Note: the PDK is modified. The flow below ran on IHP SG13G2 with a modified .lib file, in which the cells' delays, pin capacitances and power were randomly rescaled. The results are therefore not those of the original IHP SG13G2. The other PDK files (.lef, .gds, wire RC) are unchanged.

===== src/rtl/line_buffer_3x3.sv =====
// Line buffer feeding the 3x3 window stage: two circular line memories give
// rows y-2, y-1 alongside the current pixel. Optional top zero padding: LB_ZERO_PAD_EN.
module line_buffer_3x3 #(
  parameter int unsigned DATA_WIDTH = 8,
  parameter int unsigned WIDTH      = 10,
  parameter int unsigned HEIGHT     = 8
) (
  input  logic                       clk,
  input  logic                       rst_n,
  input  logic                       in_valid,
  input  logic [DATA_WIDTH-1:0]      pix_in,
  output logic                       out_valid,
  output logic [DATA_WIDTH-1:0]      pix_curr,
  output logic [DATA_WIDTH-1:0]      pix_m1,
  output logic [DATA_WIDTH-1:0]      pix_m2,
  output logic [$clog2(WIDTH)-1:0]   out_col,
  output logic [$clog2(HEIGHT)-1:0]  out_row,
  output logic                       frame_done
);

  localparam int unsigned CW = $clog2(WIDTH);
  localparam int unsigned RW = $clog2(HEIGHT);

  logic [CW-1:0]         col_q, col_d;
  logic [RW-1:0]         row_q, row_d;
  logic                  ov_q, ov_d;
  logic                  fd_q, fd_d;
  logic [DATA_WIDTH-1:0] curr_q, m1_q, m2_q;
  logic [DATA_WIDTH-1:0] m1_d, m2_d;
  logic [CW-1:0]         ocol_q;
  logic [RW-1:0]         orow_q;
  logic [DATA_WIDTH-1:0] rd_a, rd_b;

  // lineA holds row y-1, lineB holds row y-2; contents are never reset.
  logic [DATA_WIDTH-1:0] line_a_q [WIDTH];
  logic [DATA_WIDTH-1:0] line_b_q [WIDTH];

  always_comb begin
    rd_a = line_a_q[col_q];
    rd_b = line_b_q[col_q];
  end

  always_comb begin
    col_d = col_q;
    row_d = row_q;
    if (in_valid) begin
      if (col_q == CW'(WIDTH - 1)) begin
        col_d = '0;
        row_d = (row_q == RW'(HEIGHT - 1)) ? '0 : row_q + 1'b1;
      end else begin
        col_d = col_q + 1'b1;
      end
    end
  end

  always_comb begin
`ifdef LB_ZERO_PAD_EN
    ov_d = in_valid;
    m2_d = (row_q < RW'(2)) ? '0 : rd_b;
    m1_d = (row_q == '0)    ? '0 : rd_a;
`else
    ov_d = in_valid && (row_q >= RW'(2));
    m2_d = rd_b;
    m1_d = rd_a;
`endif
    fd_d = ov_d && (row_q == RW'(HEIGHT - 1)) && (col_q == CW'(WIDTH - 1));
  end

  // Read-before-write: the comb reads above see the pre-edge contents.
  always_ff @(posedge clk) begin
    if (in_valid) begin
      line_b_q[col_q] <= line_a_q[col_q];
      line_a_q[col_q] <= pix_in;
    end
  end

  always_ff @(posedge clk or negedge rst_n) begin
    if (!rst_n) begin
      col_q  <= '0;
      row_q  <= '0;
      ov_q   <= 1'b0;
      fd_q   <= 1'b0;
      curr_q <= '0;
      m1_q   <= '0;
      m2_q   <= '0;
      ocol_q <= '0;
      orow_q <= '0;
    end else begin
      col_q <= col_d;
      row_q <= row_d;
      ov_q  <= ov_d;
      fd_q  <= fd_d;
      if (in_valid) begin
        curr_q <= pix_in;
        m1_q   <= m1_d;
        m2_q   <= m2_d;
        ocol_q <= col_q;
        orow_q <= row_q;
      end
    end
  end

  assign out_valid  = ov_q;
  assign frame_done = fd_q;
  assign pix_curr   = curr_q;
  assign pix_m1     = m1_q;
  assign pix_m2     = m2_q;
  assign out_col    = ocol_q;
  assign out_row    = orow_q;

endmodule


===== config.mk =====
export PLATFORM = ihp-sg13g2
export DESIGN_NAME = line_buffer_3x3
export DESIGN_NICKNAME = d
export VERILOG_FILES = /design/src/rtl/line_buffer_3x3.sv
export SDC_FILE = /design/constraint.sdc
export NUM_CORES = 1
export LEC_CHECK = 0
export BUFFER_PORTS_ARGS = -buffer_cell sg13g2_buf_2
export CAP_MARGIN = 10
export CORE_UTILIZATION = 45
export DETAILED_ROUTE_END_ITERATION = 8
export LIB_FILES = /design/modified/sg13g2_stdcell_typ_1p20V_25C.lib
export REMOVE_ABC_BUFFERS = 1
export SYNTH_ARGS = -nofsm -noshare
export SYNTH_HDL_FRONTEND = slang
export SYNTH_SLANG_ARGS = --single-unit

===== constraint.sdc =====
create_clock -name clk -period 2.45 [get_ports clk]
set_input_delay 0.6125 -clock clk [delete_from_list [all_inputs] [get_ports clk]]
set_output_delay 0.6125 -clock clk [all_outputs]
set_load 0.005 [all_outputs]

===== ihp-sg13g2_excerpts/config.mk =====
# Excerpt of ihp-sg13g2/config.mk
# A value set with ?= is a default, which the design's own settings replace.
export DONT_USE_CELLS += \
sg13g2_lgcp_1 \
sg13g2_sighold \
sg13g2_slgcp_1 \
sg13g2_dfrbp_2
export CORE_MARGIN ?= 17.5
export PLACE_DENSITY ?= 0.65
export MIN_ROUTING_LAYER    ?= Metal2
export MAX_ROUTING_LAYER    ?= Metal5

===== ihp-sg13g2_excerpts/tech.lef =====
# Excerpt of ihp-sg13g2/lef/sg13g2_tech.lef
LAYER Metal2
  TYPE ROUTING ;
  DIRECTION VERTICAL ;
  PITCH 0.48 ;
  WIDTH 0.20 ;
END Metal2
LAYER Metal3
  TYPE ROUTING ;
  DIRECTION HORIZONTAL ;
  PITCH 0.42 ;
  WIDTH 0.20 ;
END Metal3
LAYER Metal4
  TYPE ROUTING ;
  DIRECTION VERTICAL ;
  PITCH 0.48 ;
  WIDTH 0.20 ;
END Metal4
LAYER Metal5
  TYPE ROUTING ;
  DIRECTION HORIZONTAL ;
  PITCH 0.42 ;
  WIDTH 0.20 ;
END Metal5
# Excerpt of ihp-sg13g2/lef/sg13g2_stdcell.lef
SITE CoreSite
  CLASS CORE ;
  SIZE 0.48 BY 3.78 ;
END CoreSite

===== ihp-sg13g2_excerpts/setRC.tcl =====
# Excerpt of ihp-sg13g2/setRC.tcl
# kohm/um and pF/um, for estimates until the routed wires are extracted.
set_layer_rc -layer Metal2 -resistance 2.53519E-03 -capacitance 1.69121E-04
set_layer_rc -layer Metal3 -resistance 1.54329E-03 -capacitance 1.82832E-04
set_layer_rc -layer Metal4 -resistance 6.31424E-04 -capacitance 1.66454E-04
set_layer_rc -layer Metal5 -resistance 6.84051E-04 -capacitance 8.57431E-05
set_wire_rc -signal -resistance 2.07259E-03 -capacitance 1.73072E-04
set_wire_rc -clock -resistance 2.48603E-03 -capacitance 1.44812E-04

===== ihp-sg13g2_excerpts/modified/cells.lib =====
/* modified .lib (not the original values) */
/* Excerpt of the modified library that the flow read. Cells: for some kinds of gate, the type with
   the most instances after synthesis (run 1). Some cells of the worst setup path after layout (run
   1) are included. Delay tables are given for some arcs of that path, cut to the rows and columns
   near its slews and loads. Where several tables fit an arc's edges, the slowest sets its delay;
   tables that set no delay on this path are left out. The other tables are samples, cut to their
   first index points. Everything else is left out. */
/* /design/modified/sg13g2_stdcell_typ_1p20V_25C.lib (modified) */
library (sg13g2_stdcell_typ_1p20V_25C) {
  delay_model : table_lookup;
  capacitive_load_unit (1,pf);
  leakage_power_unit : "1pW";
  time_unit : "1ns";
  voltage_unit : "1V";
  nom_voltage : 1.2;
  power_lut_template (POWER_7x7ds1) {
    variable_1 : input_transition_time;
    variable_2 : total_output_net_capacitance;
  }
  lu_table_template (TIMING_DELAY_7x7ds1) {
    variable_1 : input_net_transition;
    variable_2 : total_output_net_capacitance;
  }
  power_lut_template (passive_POWER_7x1ds1) {
    variable_1 : input_transition_time;
  }
  cell (sg13g2_a21oi_1) {
    area : 9.072;
    cell_leakage_power : 143.096;
    pin (Y) {
      direction : "output";
      function : "!((A1*A2)+B1)";
    }
    pin (A1) {
      direction : "input";
      capacitance : 0.00346601;
      rise_capacitance : 0.00343381;
      fall_capacitance : 0.00349821;
    }
    pin (A2) {
      direction : "input";
      capacitance : 0.00350691;
      rise_capacitance : 0.00356019;
      fall_capacitance : 0.00345363;
    }
    pin (B1) {
      direction : "input";
      capacitance : 0.00331003;
      rise_capacitance : 0.00339112;
      fall_capacitance : 0.00322896;
    }
  }
  cell (sg13g2_a22oi_1) {
    area : 10.8486;
    pin (Y) {
      direction : "output";
      function : "!((A1*A2)+(B1*B2))";
      timing () {
        related_pin : "B2";
        timing_sense : negative_unate;
        timing_type : combinational;
        when : "(A1 * !A2)";
        cell_fall (TIMING_DELAY_7x7ds1) {
          index_1 ("0.174, 0.3294, 0.6408");
          index_2 ("0.001, 0.0234");
          values ( \
            "0.0927235, 0.258159", \
            "0.116977, 0.328816", \
            "0.150875, 0.433649" \
          );
        }
      }
    }
    pin (A1) {
      direction : "input";
      capacitance : 0.00356915;
      rise_capacitance : 0.00354266;
      fall_capacitance : 0.00359565;
    }
    pin (A2) {
      direction : "input";
      capacitance : 0.00356004;
      rise_capacitance : 0.00361912;
      fall_capacitance : 0.00350098;
    }
    pin (B1) {
      direction : "input";
      capacitance : 0.00349355;
      rise_capacitance : 0.00365131;
      fall_capacitance : 0.0033358;
    }
    pin (B2) {
      direction : "input";
      capacitance : 0.0034677;
      rise_capacitance : 0.00354061;
      fall_capacitance : 0.0033948;
    }
  }
  cell (sg13g2_and2_1) {
    area : 9.072;
    cell_leakage_power : 94.9509;
    pin (X) {
      direction : "output";
      function : "(A*B)";
      timing () {
        related_pin : "B";
        timing_sense : positive_unate;
        timing_type : combinational;
        cell_fall (TIMING_DELAY_7x7ds1) {
          index_1 ("0.0186, 0.0966");
          index_2 ("0.001, 0.0234");
          values ( \
            "0.0632881, 0.121504", \
            "0.100287, 0.159668" \
          );
        }
      }
      internal_power () {
        related_pin : "B";
        rise_power (POWER_7x7ds1) {
          index_1 ("0.0186, 0.0966, 0.174");
          index_2 ("0.001, 0.0234");
          values ( \
            "0.00588025, 0.00618311", \
            "0.00569473, 0.00596584", \
            "0.00566093, 0.00588693" \
          );
        }
      }
    }
    pin (A) {
      direction : "input";
      capacitance : 0.00226288;
      rise_capacitance : 0.00226449;
      fall_capacitance : 0.00226126;
    }
    pin (B) {
      direction : "input";
      capacitance : 0.00225715;
      rise_capacitance : 0.00230465;
      fall_capacitance : 0.00220964;
    }
  }
  cell (sg13g2_buf_1) {
    area : 7.2576;
    cell_leakage_power : 115.833;
    pin (X) {
      direction : "output";
      function : "A";
      timing () {
        related_pin : "A";
        timing_sense : positive_unate;
        timing_type : combinational;
        cell_rise (TIMING_DELAY_7x7ds1) {
          index_1 ("0.0186, 0.0966, 0.174, 0.3294");
          index_2 ("0.0234, 0.039, 0.0648");
          values ( \
            "0.145297, 0.200203, 0.290832", \
            "0.188027, 0.243023, 0.333509", \
            "0.215182, 0.270072, 0.360712", \
            "0.255407, 0.310194, 0.400424" \
          );
        }
      }
    }
    pin (A) {
      direction : "input";
      capacitance : 0.00278397;
      rise_capacitance : 0.00282006;
      fall_capacitance : 0.00274788;
    }
  }
  cell (sg13g2_dfrbpq_1) {
    area : 48.9888;
    cell_leakage_power : 316.52;
    pin (Q) {
      direction : "output";
      function : "IQ";
      timing () {
        related_pin : "CLK";
        timing_sense : non_unate;
        timing_type : rising_edge;
        cell_rise (TIMING_DELAY_7x7ds1) {
          index_1 ("0.0186, 0.0966, 0.174");
          index_2 ("0.0234, 0.039, 0.0648");
          values ( \
            "0.241496, 0.28871, 0.367049", \
            "0.283075, 0.330416, 0.408364", \
            "0.310923, 0.358251, 0.436187" \
          );
        }
      }
    }
    pin (CLK) {
      direction : "input";
      capacitance : 0.00290816;
      rise_capacitance : 0.00311782;
      fall_capacitance : 0.00266357;
      internal_power () {
        rise_power (passive_POWER_7x1ds1) {
          index_1 ("0.0186, 0.0966, 0.174");
          values ( \
            "0.0134771, 0.0130058, 0.013038" \
          );
        }
      }
    }
    pin (D) {
      direction : "input";
      capacitance : 0.0014906;
      rise_capacitance : 0.00148001;
      fall_capacitance : 0.00150121;
    }
    pin (RESET_B) {
      direction : "input";
      capacitance : 0.00534099;
      rise_capacitance : 0.00535142;
      fall_capacitance : 0.0053323;
    }
    ff (IQ,IQN) {
      clear : "RESET_B'";
      clocked_on : "CLK";
      next_state : "D";
    }
  }
  cell (sg13g2_inv_1) {
    area : 5.4432;
    cell_leakage_power : 52.2927;
    pin (Y) {
      direction : "output";
      function : "!(A)";
      timing () {
        related_pin : "A";
        timing_sense : negative_unate;
        timing_type : combinational;
        cell_rise (TIMING_DELAY_7x7ds1) {
          index_1 ("0.0186, 0.0966, 0.174");
          index_2 ("0.001, 0.0234, 0.039");
          values ( \
            "0.0230325, 0.0950845, 0.143513", \
            "0.0446134, 0.142664, 0.193023", \
            "0.0553944, 0.180354, 0.236585" \
          );
        }
      }
    }
    pin (A) {
      direction : "input";
      capacitance : 0.00263805;
      rise_capacitance : 0.00268566;
      fall_capacitance : 0.00259045;
    }
  }
  cell (sg13g2_mux2_1) {
    area : 18.144;
    cell_leakage_power : 211.852;
    pin (X) {
      direction : "output";
      function : "(!S*A0)+(S*A1)";
      timing () {
        related_pin : "S";
        timing_sense : negative_unate;
        timing_type : combinational;
        when : "(A0 * !A1)";
        cell_fall (TIMING_DELAY_7x7ds1) {
          index_1 ("0.0966, 0.174");
          index_2 ("0.001, 0.0234, 0.039");
          values ( \
            "0.22015, 0.304636, 0.351035", \
            "0.24738, 0.331716, 0.378305" \
          );
        }
      }
      internal_power () {
        related_pin : "S";
        rise_power (POWER_7x7ds1) {
          index_1 ("0.0186, 0.0966, 0.174");
          index_2 ("0.001, 0.0234, 0.039");
          values ( \
            "0.0084414, 0.00879535, 0.00882093", \
            "0.00835645, 0.00869246, 0.00874677", \
            "0.00832743, 0.0085976, 0.00865489" \
          );
        }
      }
    }
    pin (A0) {
      direction : "input";
      capacitance : 0.00358691;
      rise_capacitance : 0.00364168;
      fall_capacitance : 0.00353212;
    }
    pin (A1) {
      direction : "input";
      capacitance : 0.00372115;
      rise_capacitance : 0.0037757;
      fall_capacitance : 0.00366659;
    }
    pin (S) {
      direction : "input";
      capacitance : 0.0065149;
      rise_capacitance : 0.0065746;
      fall_capacitance : 0.0064552;
    }
  }
  cell (sg13g2_nand2_1) {
    area : 7.2576;
    cell_leakage_power : 81.2456;
    pin (Y) {
      direction : "output";
      function : "!(A*B)";
      timing () {
        related_pin : "A";
        timing_sense : negative_unate;
        timing_type : combinational;
        cell_rise (TIMING_DELAY_7x7ds1) {
          index_1 ("0.0186, 0.0966");
          index_2 ("0.001, 0.0234");
          values ( \
            "0.0313508, 0.119867", \
            "0.0603137, 0.178728" \
          );
        }
      }
    }
    pin (A) {
      direction : "input";
      capacitance : 0.00259734;
      rise_capacitance : 0.00263488;
      fall_capacitance : 0.0025598;
    }
    pin (B) {
      direction : "input";
      capacitance : 0.00268031;
      rise_capacitance : 0.00278643;
      fall_capacitance : 0.00257418;
    }
  }
  cell (sg13g2_nor2_1) {
    area : 7.2576;
    cell_leakage_power : 95.362;
    pin (Y) {
      direction : "output";
      function : "!(A+B)";
      timing () {
        related_pin : "B";
        timing_sense : negative_unate;
        timing_type : combinational;
        cell_rise (TIMING_DELAY_7x7ds1) {
          index_1 ("0.0186, 0.0966");
          index_2 ("0.001, 0.0234");
          values ( \
            "0.0517478, 0.245111", \
            "0.0851447, 0.296654" \
          );
        }
      }
    }
    pin (A) {
      direction : "input";
      capacitance : 0.0026758;
      rise_capacitance : 0.00265072;
      fall_capacitance : 0.00270088;
    }
    pin (B) {
      direction : "input";
      capacitance : 0.00256877;
      rise_capacitance : 0.00263364;
      fall_capacitance : 0.0025039;
    }
  }
  cell (sg13g2_o21ai_1) {
    area : 9.072;
    cell_leakage_power : 157.034;
    pin (Y) {
      direction : "output";
      function : "!((A1+A2)*B1)";
      timing () {
        related_pin : "A1";
        timing_sense : negative_unate;
        timing_type : combinational;
        cell_rise (TIMING_DELAY_7x7ds1) {
          index_1 ("0.0186, 0.0966");
          index_2 ("0.001, 0.0234, 0.039");
          values ( \
            "0.102267, 0.342149, 0.506406", \
            "0.145883, 0.391729, 0.556418" \
          );
        }
      }
    }
    pin (A1) {
      direction : "input";
      capacitance : 0.00407958;
      rise_capacitance : 0.00419166;
      fall_capacitance : 0.00396749;
    }
    pin (A2) {
      direction : "input";
      capacitance : 0.00404213;
      rise_capacitance : 0.00426832;
      fall_capacitance : 0.00381593;
    }
    pin (B1) {
      direction : "input";
      capacitance : 0.00388365;
      rise_capacitance : 0.00399254;
      fall_capacitance : 0.00377476;
    }
  }
  cell (sg13g2_or3_1) {
    area : 12.7008;
    cell_leakage_power : 78.0307;
    pin (X) {
      direction : "output";
      function : "(A+B+C)";
      timing () {
        related_pin : "A";
        timing_sense : positive_unate;
        timing_type : combinational;
        cell_rise (TIMING_DELAY_7x7ds1) {
          index_1 ("0.0186, 0.0966");
          index_2 ("0.001, 0.0234");
          values ( \
            "0.0852144, 0.1745", \
            "0.139183, 0.22899" \
          );
        }
      }
    }
    pin (A) {
      direction : "input";
      capacitance : 0.00223104;
      rise_capacitance : 0.00224014;
      fall_capacitance : 0.00222195;
    }
    pin (B) {
      direction : "input";
      capacitance : 0.00217376;
      rise_capacitance : 0.00220537;
      fall_capacitance : 0.00214216;
    }
    pin (C) {
      direction : "input";
      capacitance : 0.00206665;
      rise_capacitance : 0.00214948;
      fall_capacitance : 0.00198383;
    }
  }
  cell (sg13g2_tiehi) {
    area : 7.2576;
    cell_leakage_power : 59.2274;
    pin (L_HI) {
      direction : "output";
      function : "1";
    }
  }
  cell (sg13g2_xor2_1) {
    area : 14.5152;
    cell_leakage_power : 105.346;
    pin (X) {
      direction : "output";
      function : "(A^B)";
      timing () {
        related_pin : "A";
        timing_sense : non_unate;
        timing_type : combinational;
        cell_rise (TIMING_DELAY_7x7ds1) {
          index_1 ("0.0186, 0.0966, 0.174");
          index_2 ("0.001, 0.0234");
          values ( \
            "0.073995, 0.24024", \
            "0.110048, 0.281946", \
            "0.132111, 0.317054" \
          );
        }
      }
    }
    pin (A) {
      direction : "input";
      capacitance : 0.00666451;
      rise_capacitance : 0.00674383;
      fall_capacitance : 0.00658518;
    }
    pin (B) {
      direction : "input";
      capacitance : 0.00595731;
      rise_capacitance : 0.00605145;
      fall_capacitance : 0.00586316;
    }
  }
}

The following results are with the modified .lib, not the original.
After elaboration in Yosys (flattened, before gate mapping) --
Memory sizes are Yosys's and may differ from the RTL's. A register that Yosys moved wholly into a read port is not among the register bits. Cells that the tools add are included.
Operators by class: add/subtract/negate cells 2, $lt $le $gt $ge 1, equality and inequality tests 2, muxes and demuxes 4, reductions and logical operators 5
Operator list (count):
- 4-bit by 1-bit adder with 4-bit output, second input constant | 1
- 4-bit == test, second input constant | 1
- 4-bit two-way mux | 1
- 3-bit by 1-bit adder with 3-bit output, second input constant | 1
- 3-bit == test, second input constant | 1
- 3-bit by 2-bit greater-or-equal comparator with 1-bit output, second input constant | 1
- 1-bit logical AND | 3
- 3-bit two-way mux | 1
- 1-bit two-way mux | 2
- 2-bit AND reduction | 1
- 1-bit zero test | 1
Word-level totals: flip-flop bits (word level) 32, memory bits (writable) 160, bits of input ports 11, output and inout bits 33, word-level logic and storage cells 24, memories kept 2
Memory list:
- line_a_q | depth 10, width 8, rd ports 1, clocked after Yosys merged registers in 0, wr ports 1, RTL line 35 | logic [DATA_WIDTH-1:0] line_a_q [WIDTH];
- line_b_q | depth 10, width 8, rd ports 1, clocked after Yosys merged registers in 1, wr ports 1, RTL line 36 | logic [DATA_WIDTH-1:0] line_b_q [WIDTH];

Depth between registers and ports, before layout --
Gate-level depths: netlist (run 1).
depth after elaboration 4, depth in mapped cells 8, gate-level depth less buffers 4

Worst setup path before layout (run 1) --
No wires, ideal clock.
path kind input to register, start point input port in_valid, end point memory line_a_q[6][3], library setup time 138 ps, data arrival time 1485 ps, data required time 2312 ps, setup slack 827 ps, stages on the path 5, path buffers 2, cell sequence nand3b_1 nor3_2 buf_4 buf_8 mux2_1
On the way: longest elaborated chain between the ends 2
RTL lines:
- start, declared | RTL line 10 | input logic in_valid,
- 1-bit two-way mux | RTL line 71 | if (in_valid) begin
- 1-bit two-way mux (implied by the code) | RTL line 73 | line_a_q[col_q] <= pix_in;
- end, declared | RTL line 35
Every way passes these cells.

Final worst setup path (run 1) --
start point register col_q[0], end point register m1_q[7] (netlist: pix_m1[7]), read port of line_a_q
On the way: longest elaborated chain between the ends 1
RTL lines:
- start, declared | RTL line 24 | logic [CW-1:0] col_q, col_d;
- start signal, assigned | RTL line 89 | col_q <= col_d;
- memory 10 x 8 bit
- end, declared | RTL line 28 | logic [DATA_WIDTH-1:0] curr_q, m1_q, m2_q;
Every way passes these cells. A chain may end at the register's enable or synchronous reset.

Cells and area after synthesis (run 1), for the excerpt's cell types --
Cells by type:
- dfrbpq_1 | count 200, area of all instances 9797.8 sq um
- mux2_1 | count 190, area of all instances 3447.4 sq um
- nor2_1 | count 44, area of all instances 319.3 sq um
- nand2_1 | count 41, area of all instances 297.6 sq um
- and2_1 | count 36, area of all instances 326.6 sq um
- o21ai_1 | count 36, area of all instances 326.6 sq um
- a21oi_1 | count 33, area of all instances 299.4 sq um
- buf_1 | count 24, area of all instances 174.2 sq um
- inv_1 | count 19, area of all instances 103.4 sq um
- a22oi_1 | count 16, area of all instances 173.6 sq um
- xor2_1 | count 3, area of all instances 43.5 sq um
- or3_1 | count 1, area of all instances 12.7 sq um
- tiehi | count 1, area of all instances 7.3 sq um
- types not in the excerpt (17) | count 129, area of all instances 1721.9 sq um
- total | count 773, area of all instances 17051.1 sq um

Slew, load and delay along the final worst setup path (run 1) --
Loads are pin plus wire capacitance. Wire resistance can move a delay away from a plain table lookup.
Launch: path kind register to register, launch clock arrival 0.5265 ns
Arc by arc:
- dfrbpq_1 | timing arc CLK to Q, transitions rise to rise, wire delay to the input 0.0000 ns, slew at the input 0.0368 ns, output load 0.0356 pF, arc delay 0.2871 ns
- buf_1 | timing arc A to X, transitions rise to rise, wire delay to the input 0.0012 ns, slew at the input 0.1629 ns, output load 0.0325 pF, arc delay 0.2430 ns
- buf_1 | timing arc A to X, transitions rise to rise, wire delay to the input 0.0002 ns, slew at the input 0.1743 ns, output load 0.0545 pF, arc delay 0.3240 ns
- buf_1 | timing arc A to X, transitions rise to rise, wire delay to the input 0.0015 ns, slew at the input 0.2857 ns, output load 0.0236 pF, arc delay 0.2445 ns
- mux2_1 | timing arc S to X, transitions rise to fall, wire delay to the input 0.0003 ns, slew at the input 0.1308 ns, output load 0.0025 pF, arc delay 0.2380 ns
- and2_1 | timing arc B to X, transitions fall to fall, wire delay to the input 0.0000 ns, slew at the input 0.0437 ns, output load 0.0151 pF, arc delay 0.1119 ns
- nor2_1 | timing arc B to Y, transitions fall to rise, wire delay to the input 0.0001 ns, slew at the input 0.0590 ns, output load 0.0139 pF, arc delay 0.1853 ns
- a22oi_1 | timing arc B2 to Y, transitions rise to fall, wire delay to the input 0.0003 ns, slew at the input 0.2092 ns, output load 0.0038 pF, arc delay 0.1203 ns
At the end point: data arrival time 2.2844 ns, data required time 2.8269 ns, setup slack 0.5424 ns

The following results are with the modified .lib, not the original.
==> flow_summary.ini, run 1 <==
[power_and_ir_drop]
power.share.sequential = 0.582
cellInternalPower_w = 0.0109
power_leakage_nw = 1210
cellPowerDensity_nw_per_um2 = 706
finalPower_w = 0.0140
power.share.combinational = 0.212
netSwitchingFraction = 0.221
power_frac_clock = 0.206
netSwitchingPower_w = 0.00310
ir_drop_mv = 12.9

[clock_tree]
clk_root_buffer_cell = sg13g2_buf_8
insertion_delay_ns = 0.53
clock_tree.buffer_depth = 3
numClockSinks = 200
cts_resized = 0
clock_transition_at_path_regs_ns = 0.04
cts_hold_buffers = 0
ctsHtreeMaxLevel = 5
postCtsSetupRepairBufs = 0
clock_tree_from_tritoncts = built
tritoncts_buffer_count = 49

[timing]
setup_repair_after_global_routing_missed_its_margin = no
fmax_mhz = 524
layout_worst_path_cycle_share = 0.779
drv_fanout = 1
setup-tns-final_ns = 0
timing.final.crit_period_ns = 1.91
timing_worst_slew_pin_value_ns = 0.533
timing.final.max_slew_violations = 0
worst_clock_skew_ns = 0.00724
maxSlewHeadroom = 0.788
report.final.hold_viol_count = 0
setup-violations-final = 0

[floorplan]
starting_density_of_the_core = 0.455
floorplan.die.height_um = 230
die_area_um2 = 52700
num_rows = 51
n_tap_cell = 0
ioPinCount = 44
chipWidth_um = 230
coreArea_um2 = 37500

[global_route]
grt-ovfl-total = 0
antenna_violations_before_repair = 0
track_usage = 0.0777
first_global_vias = 6525
global_route_wire_length_before_repair_um = 46200
largest_net_degree_at_the_start_of_global_routing = 17

[drt]
metal3_length_um = 13000
route.vias.total = 6053
dr.first_iter.drc_count = 254
routed_wire_length_per_instance_um = 28.6
metal4RoutedLength_um = 674
final_routed_drc_violation_total = 0
drt-pass1-iter-count = 4
antenna_violating_nets_left = 0
wl_metal2_um = 16200
ratio_of_routed_vias_to_standard_cells = 5.79
detail_route.wirelength_um = 29900

[final_layout]
layout_commonest_cell = sg13g2_dfrbpq_1
antenna-diode-count = 0
layout-area-overhead-vs-synth_pct = 16.3
layout_common_cells = sg13g2_dfrbpq_1, sg13g2_mux2_1, sg13g2_tiehi, sg13g2_buf_1, sg13g2_buf_2
design.final.nets = 1050
layout-drive-gt1-share = 0.117
instances_no_fill = 1045

[setup_path]
timing.setup.critical_path_class = reg2reg
rr_worst_depth = 7
worst-r2r-setup-slack_ns = 0.54
critical_path.startpoint_type = flop
rr_endpoint = pix_m1[7]$_DFFE_PN0P_
timing.critical_path.required_ns = 2.83
worst_setup_path_end_kind = flop
startpoint = col_q[0]$_DFFE_PN0P_
crit_arrival_ns = 2.28
path_max_fanout = 8
r2r-start = col_q[0]$_DFFE_PN0P_

[synthesis]
synth.cell_area_um2 = 17100
synth_cells = 773
part_of_the_yosys_area_used_for_sequential_elements = 0.575
synth-seq-cells = 200
synth_top_cell_by_area = sg13g2_dfrbpq_1
avgSynthCellArea_um2 = 22.1
synth.top_cell.area_share = 0.575
synth_area_leaders = sg13g2_dfrbpq_1, sg13g2_mux2_1, sg13g2_buf_8, sg13g2_and2_1, sg13g2_o21ai_1
synthesis.yosys.warnings = 1
netlist-cell-type-count = 30

[place]
finalWeightedCongestion = 0.456
port_buffers = 43
post-dp-hpwl_um = 22300
placed_cell_count = 988

[hold_path]
hp-class = reg2reg
worstHoldStart = pix_m1[3]$_DFFE_PN0P_
hold_end = pix_m1[3]$_DFFE_PN0P_
holdPathStages = 2

[run_status]
failing_checks = max-fanout violations
result_of_the_run = complete, but fails checks

[job]
max-cap-violations = 0
cells by family after synthesis:
| logic type | share of synthesized area |
|---|---|
| xor gates and xnor gates | 0.00426 |
| other | 0.000426 |
| AOI/OAI and AO/OA | 0.0613 |
| muxes | 0.202 |
| buffers and inverters | 0.0690 |
| DFF | 0.575 |
| and+or+nand+nor | 0.0883 |
state kept, by name, indices dropped and copies added (netlist names):
register	count
col_q	4
pix_m1	8
pix_m2	8
row_q	3
frame_done	1
out_col	4
out_valid	1
pix_curr	8
line_a_q	80
line_b_q	80
out_row	3
routing by layer:
metal / track usage / part of all wire / vias to the layer above
Metal5: 0 / 0 / -
Metal1: - / - / 3225
Metal3: 0.124 / 0.43 / 96
Metal4: 0.00174 / 0.023 / 0
Metal2: 0.192 / 0.54 / 2732
worst max path at each step:
stage / cells past startpoint / endpoint
global route: 6 / line_b_q[2][3]$_DFFE_PP_
CTS: 7 / pix_m1[7]$_DFFE_PN0P_
floorplan: 2 / line_b_q[2][0]$_DFFE_PP_
global placement: 7 / line_b_q[2][7]$_DFFE_PP_
finish: 7 / pix_m1[7]$_DFFE_PN0P_
detailed placement: 7 / line_b_q[2][7]$_DFFE_PP_
power by group through the flow:
| stage | clock (W) | combinational (W) | sequential, W |
|---|---|---|---|
| final | 0.00288 | 0.00297 | 0.00815 |
| after global routing | 0.00305 | 0.00330 | 0.00826 |
| after CTS | 0.00291 | 0.00302 | 0.00816 |
| after detailed placement | 0 | 0.00299 | 0.00823 |
| after global placement | 0 | 0.00296 | 0.00821 |
| after floorplan | 0 | 0.00213 | 0.00823 |
area by class of cell:
type,instances,area [um^2]
clock buffer,57,1580
fill,2004,17600
inverter,20,111
multi-input combinational,470,6070
sequential,200,9800
tie,160,1160
timing repair buffer,138,1110
worst max-delay path, cell delays in order (launching register included):
cell             delay (ns)
sg13g2_dfrbpq_1        0.29
sg13g2_buf_1           0.24
sg13g2_buf_1           0.32
sg13g2_buf_1           0.24
sg13g2_mux2_1          0.24
sg13g2_and2_1          0.11
sg13g2_nor2_1          0.19
sg13g2_a22oi_1         0.12
synthesized netlist by cell type (all sizes together):
library cell / n
tiehi: 1
and4: 8
nand2b: 1
mux2: 190
a21oi: 33
xor2: 3
inv: 20
xnor2: 2
o21ai: 36
and2: 36
buf: 82
a21o: 1
nand3b: 2
and3: 1
nand4: 3
nor3: 3
dfrbpq: 200
a221oi: 16
nor2b: 5
a22oi: 16
or3: 1
nand2: 43
nor2: 45
nand3: 25
through the flow:
step	cell area, um^2	hold slack (ns)	setup WS (ns)	util
floorplan	17100	0.319	-1.92	-
global route	19800	0.323	0.385	0.529
CTS	19800	0.335	0.544	0.529
detailed placement	18300	0.341	0.208	0.487
global placement	18300	0.337	0.241	0.487
finish	19800	0.351	0.542	0.529
Power figures use the tool's default switching activity.
==> run 2, diff against run 1 <==
--- a/config.mk
+++ b/config.mk
@@ -10,6 +10,7 @@
 export CORE_UTILIZATION = 45
 export DETAILED_ROUTE_END_ITERATION = 8
 export LIB_FILES = /design/modified/sg13g2_stdcell_typ_1p20V_25C.lib
+export PLACE_DENSITY = 0.66
 export REMOVE_ABC_BUFFERS = 1
 export SYNTH_ARGS = -nofsm -noshare
 export SYNTH_HDL_FRONTEND = slang
==> constraint.sdc (replaced) <==
create_clock -name clk -period 1.71 [get_ports clk]
set_input_delay 0.4275 -clock clk [delete_from_list [all_inputs] [get_ports clk]]
set_output_delay 0.4275 -clock clk [all_outputs]
set_load 0.005 [all_outputs]
The following results are with the modified .lib, not the original.
==> flow_summary.ini, run 2 (synthesized netlist as in run 1, its figures left out) <==
[timing]
layout_worst_path_cycle_share = 0.945
setup_repair_after_global_routing_missed_its_margin = yes
timing.final.max_slew_violations = 0
report.final.hold_viol_count = 0
drv_fanout = 1
timing_worst_slew_pin_value_ns = 0.404
fmax_mhz = 619
setup-violations-final = 0
fin_ws_ns = 0.0946
setup-tns-final_ns = 0
timing.final.crit_period_ns = 1.62
worst_clock_skew_ns = 0.00959
maxSlewHeadroom = 0.839

[floorplan]
die_area_um2 = 52700
ioPinCount = 44
chipWidth_um = 230
n_tap_cell = 0
num_rows = 51
coreArea_um2 = 37500
starting_density_of_the_core = 0.455
floorplan.die.height_um = 230

[power_and_ir_drop]
finalPower_w = 0.0204
power.share.sequential = 0.573
power_leakage_nw = 1180
power.share.combinational = 0.224
power_frac_clock = 0.203
netSwitchingPower_w = 0.00454
cellInternalPower_w = 0.0159
cellPowerDensity_nw_per_um2 = 998
netSwitchingFraction = 0.222
ir_drop_mv = 13.0

[place]
post_dp_cell_area_um2 = 18800
post-dp-hpwl_um = 22400
preCtsSetupSlack_ns = -0.0657
port_buffers = 43
finalWeightedCongestion = 0.460

[setup_path]
crit_arrival_ns = 1.99
cell_type_group_with_the_largest_total_delay_on_the_critical_path = simple AND/OR/NAND/NOR gates
worst_path_max_delay_cell = sg13g2_dfrbpq_1
worst_setup_path_end_kind = flop
timing.setup.critical_path_class = reg2reg
critical_path_cell_count = 6
timing.critical_path.cells = buf_1 -> nor3_2 -> buf_2 -> nand2_1 -> and2_1 -> o21ai_1
critical_path.n_buffers_inverters = 2
cpPeakStageDelay_ns = 0.29
rr_endpoint = line_b_q[2][4]$_DFFE_PP_
startpoint = col_q[2]$_DFFE_PN0P_
timing.critical_path.to = line_b_q[2][4]$_DFFE_PP_
critical_path.startpoint_type = flop
timing.critical_path.required_ns = 2.08
worst-r2r-setup-slack_ns = 0.09
path_max_fanout = 8
r2r-start = col_q[2]$_DFFE_PN0P_
rr_worst_depth = 6

[drt]
detail_route.wirelength_um = 30100
final_routed_drc_violation_total = 0
ratio_of_routed_vias_to_standard_cells = 5.74
drt-pass1-iter-count = 4
antenna_violating_nets_left = 0
dr.first_iter.drc_count = 244
routed_wire_length_per_instance_um = 28.1
route.vias.total = 6149

[final_layout]
layout-drive-gt1-share = 0.162
reg.largest.list = line_a_q (80), line_b_q (80)
post_layout_inst_area_um2 = 20500
antenna-diode-count = 0
layout-area-overhead-vs-synth_pct = 20.0
design.final.nets = 1076
layout_commonest_cell = sg13g2_dfrbpq_1
layout_common_cells = sg13g2_dfrbpq_1, sg13g2_mux2_1, sg13g2_tiehi, sg13g2_buf_2, sg13g2_buf_1

[clock_tree]
ctsHtreeMaxLevel = 5
clock_transition_at_path_regs_ns = 0.04
insertion_delay_ns = 0.54
clock_tree_from_tritoncts = built
numClockSinks = 200
cts_hold_buffers = 0
clock_tree.buffer_depth = 3
tritoncts_buffer_count = 49
clk_root_buffer_cell = sg13g2_buf_8

[global_route]
grt-ovfl-total = 0
global_route_wire_length_before_repair_um = 46700
largest_net_degree_at_the_start_of_global_routing = 17
first_global_vias = 6597
antenna_violations_before_repair = 0
track_usage = 0.0782

[run_status]
result_of_the_run = complete, but fails checks
failing_checks = max-fanout violations

[job]
max-cap-violations = 0

[hold_path]
hp-class = in2async
==> run 2: per-layer routing <==
metal / track usage / wire length, um
Metal5: 0 / 0
Metal4: 0.000414 / 459
Metal3: 0.129 / 13500
Metal2: 0.189 / 16100
==> run 2: cell type report <==
class                           count  area [um^2]
Sequential cell                   200         9800
Inverter                           20          111
Clock buffer                       57         1580
Multi-Input combinational cell    470         6080
Tie cell                          160         1160
Fill cell                        1994        17000
Timing Repair Buffer              164         1740
==> run 2: how the worst min path moves through the flow <==
stage	cells past startpoint	endpoint	slack (ns)
CTS	1	out_col[1]$_DFFE_PN0P_	0.08
detailed placement	2	pix_m1[6]$_DFFE_PN0P_	0.34
floorplan	1	row_q[0]$_DFFE_PN0P_	0.32
global placement	2	pix_m2[7]$_DFFE_PN0P_	0.34
finish	1	out_col[1]$_DFFE_PN0P_	0.10
global route	1	out_col[1]$_DFFE_PN0P_	0.07
==> run 2: stage by stage <==
stage	hold WS (ns)	instances	utilization
CTS	0.0753	1069	0.545
global route	0.0681	1071	0.546
detailed placement	0.338	1012	0.503
finish	0.105	1071	0.546
floorplan	0.319	850	-
global placement	0.340	1012	0.503
==> run 2: power groups by stage <==
| stage | Sequential, W | Clock, W | Combinational [W] |
|---|---|---|---|
| after floorplan | 0.0118 | 0 | 0.00305 |
| after global placement | 0.0118 | 0 | 0.00451 |
| after detailed placement | 0.0118 | 0 | 0.00457 |
| after CTS | 0.0117 | 0.00420 | 0.00460 |
| after global routing | 0.0119 | 0.00439 | 0.00505 |
| final | 0.0117 | 0.00415 | 0.00457 |
==> run 2: timing repair <==
action,4_1_cts,5_1_grt
resized for setup,1,7
pin swaps,0,3
setup buffers,0,2
endpoints found under the setup margin,1,62
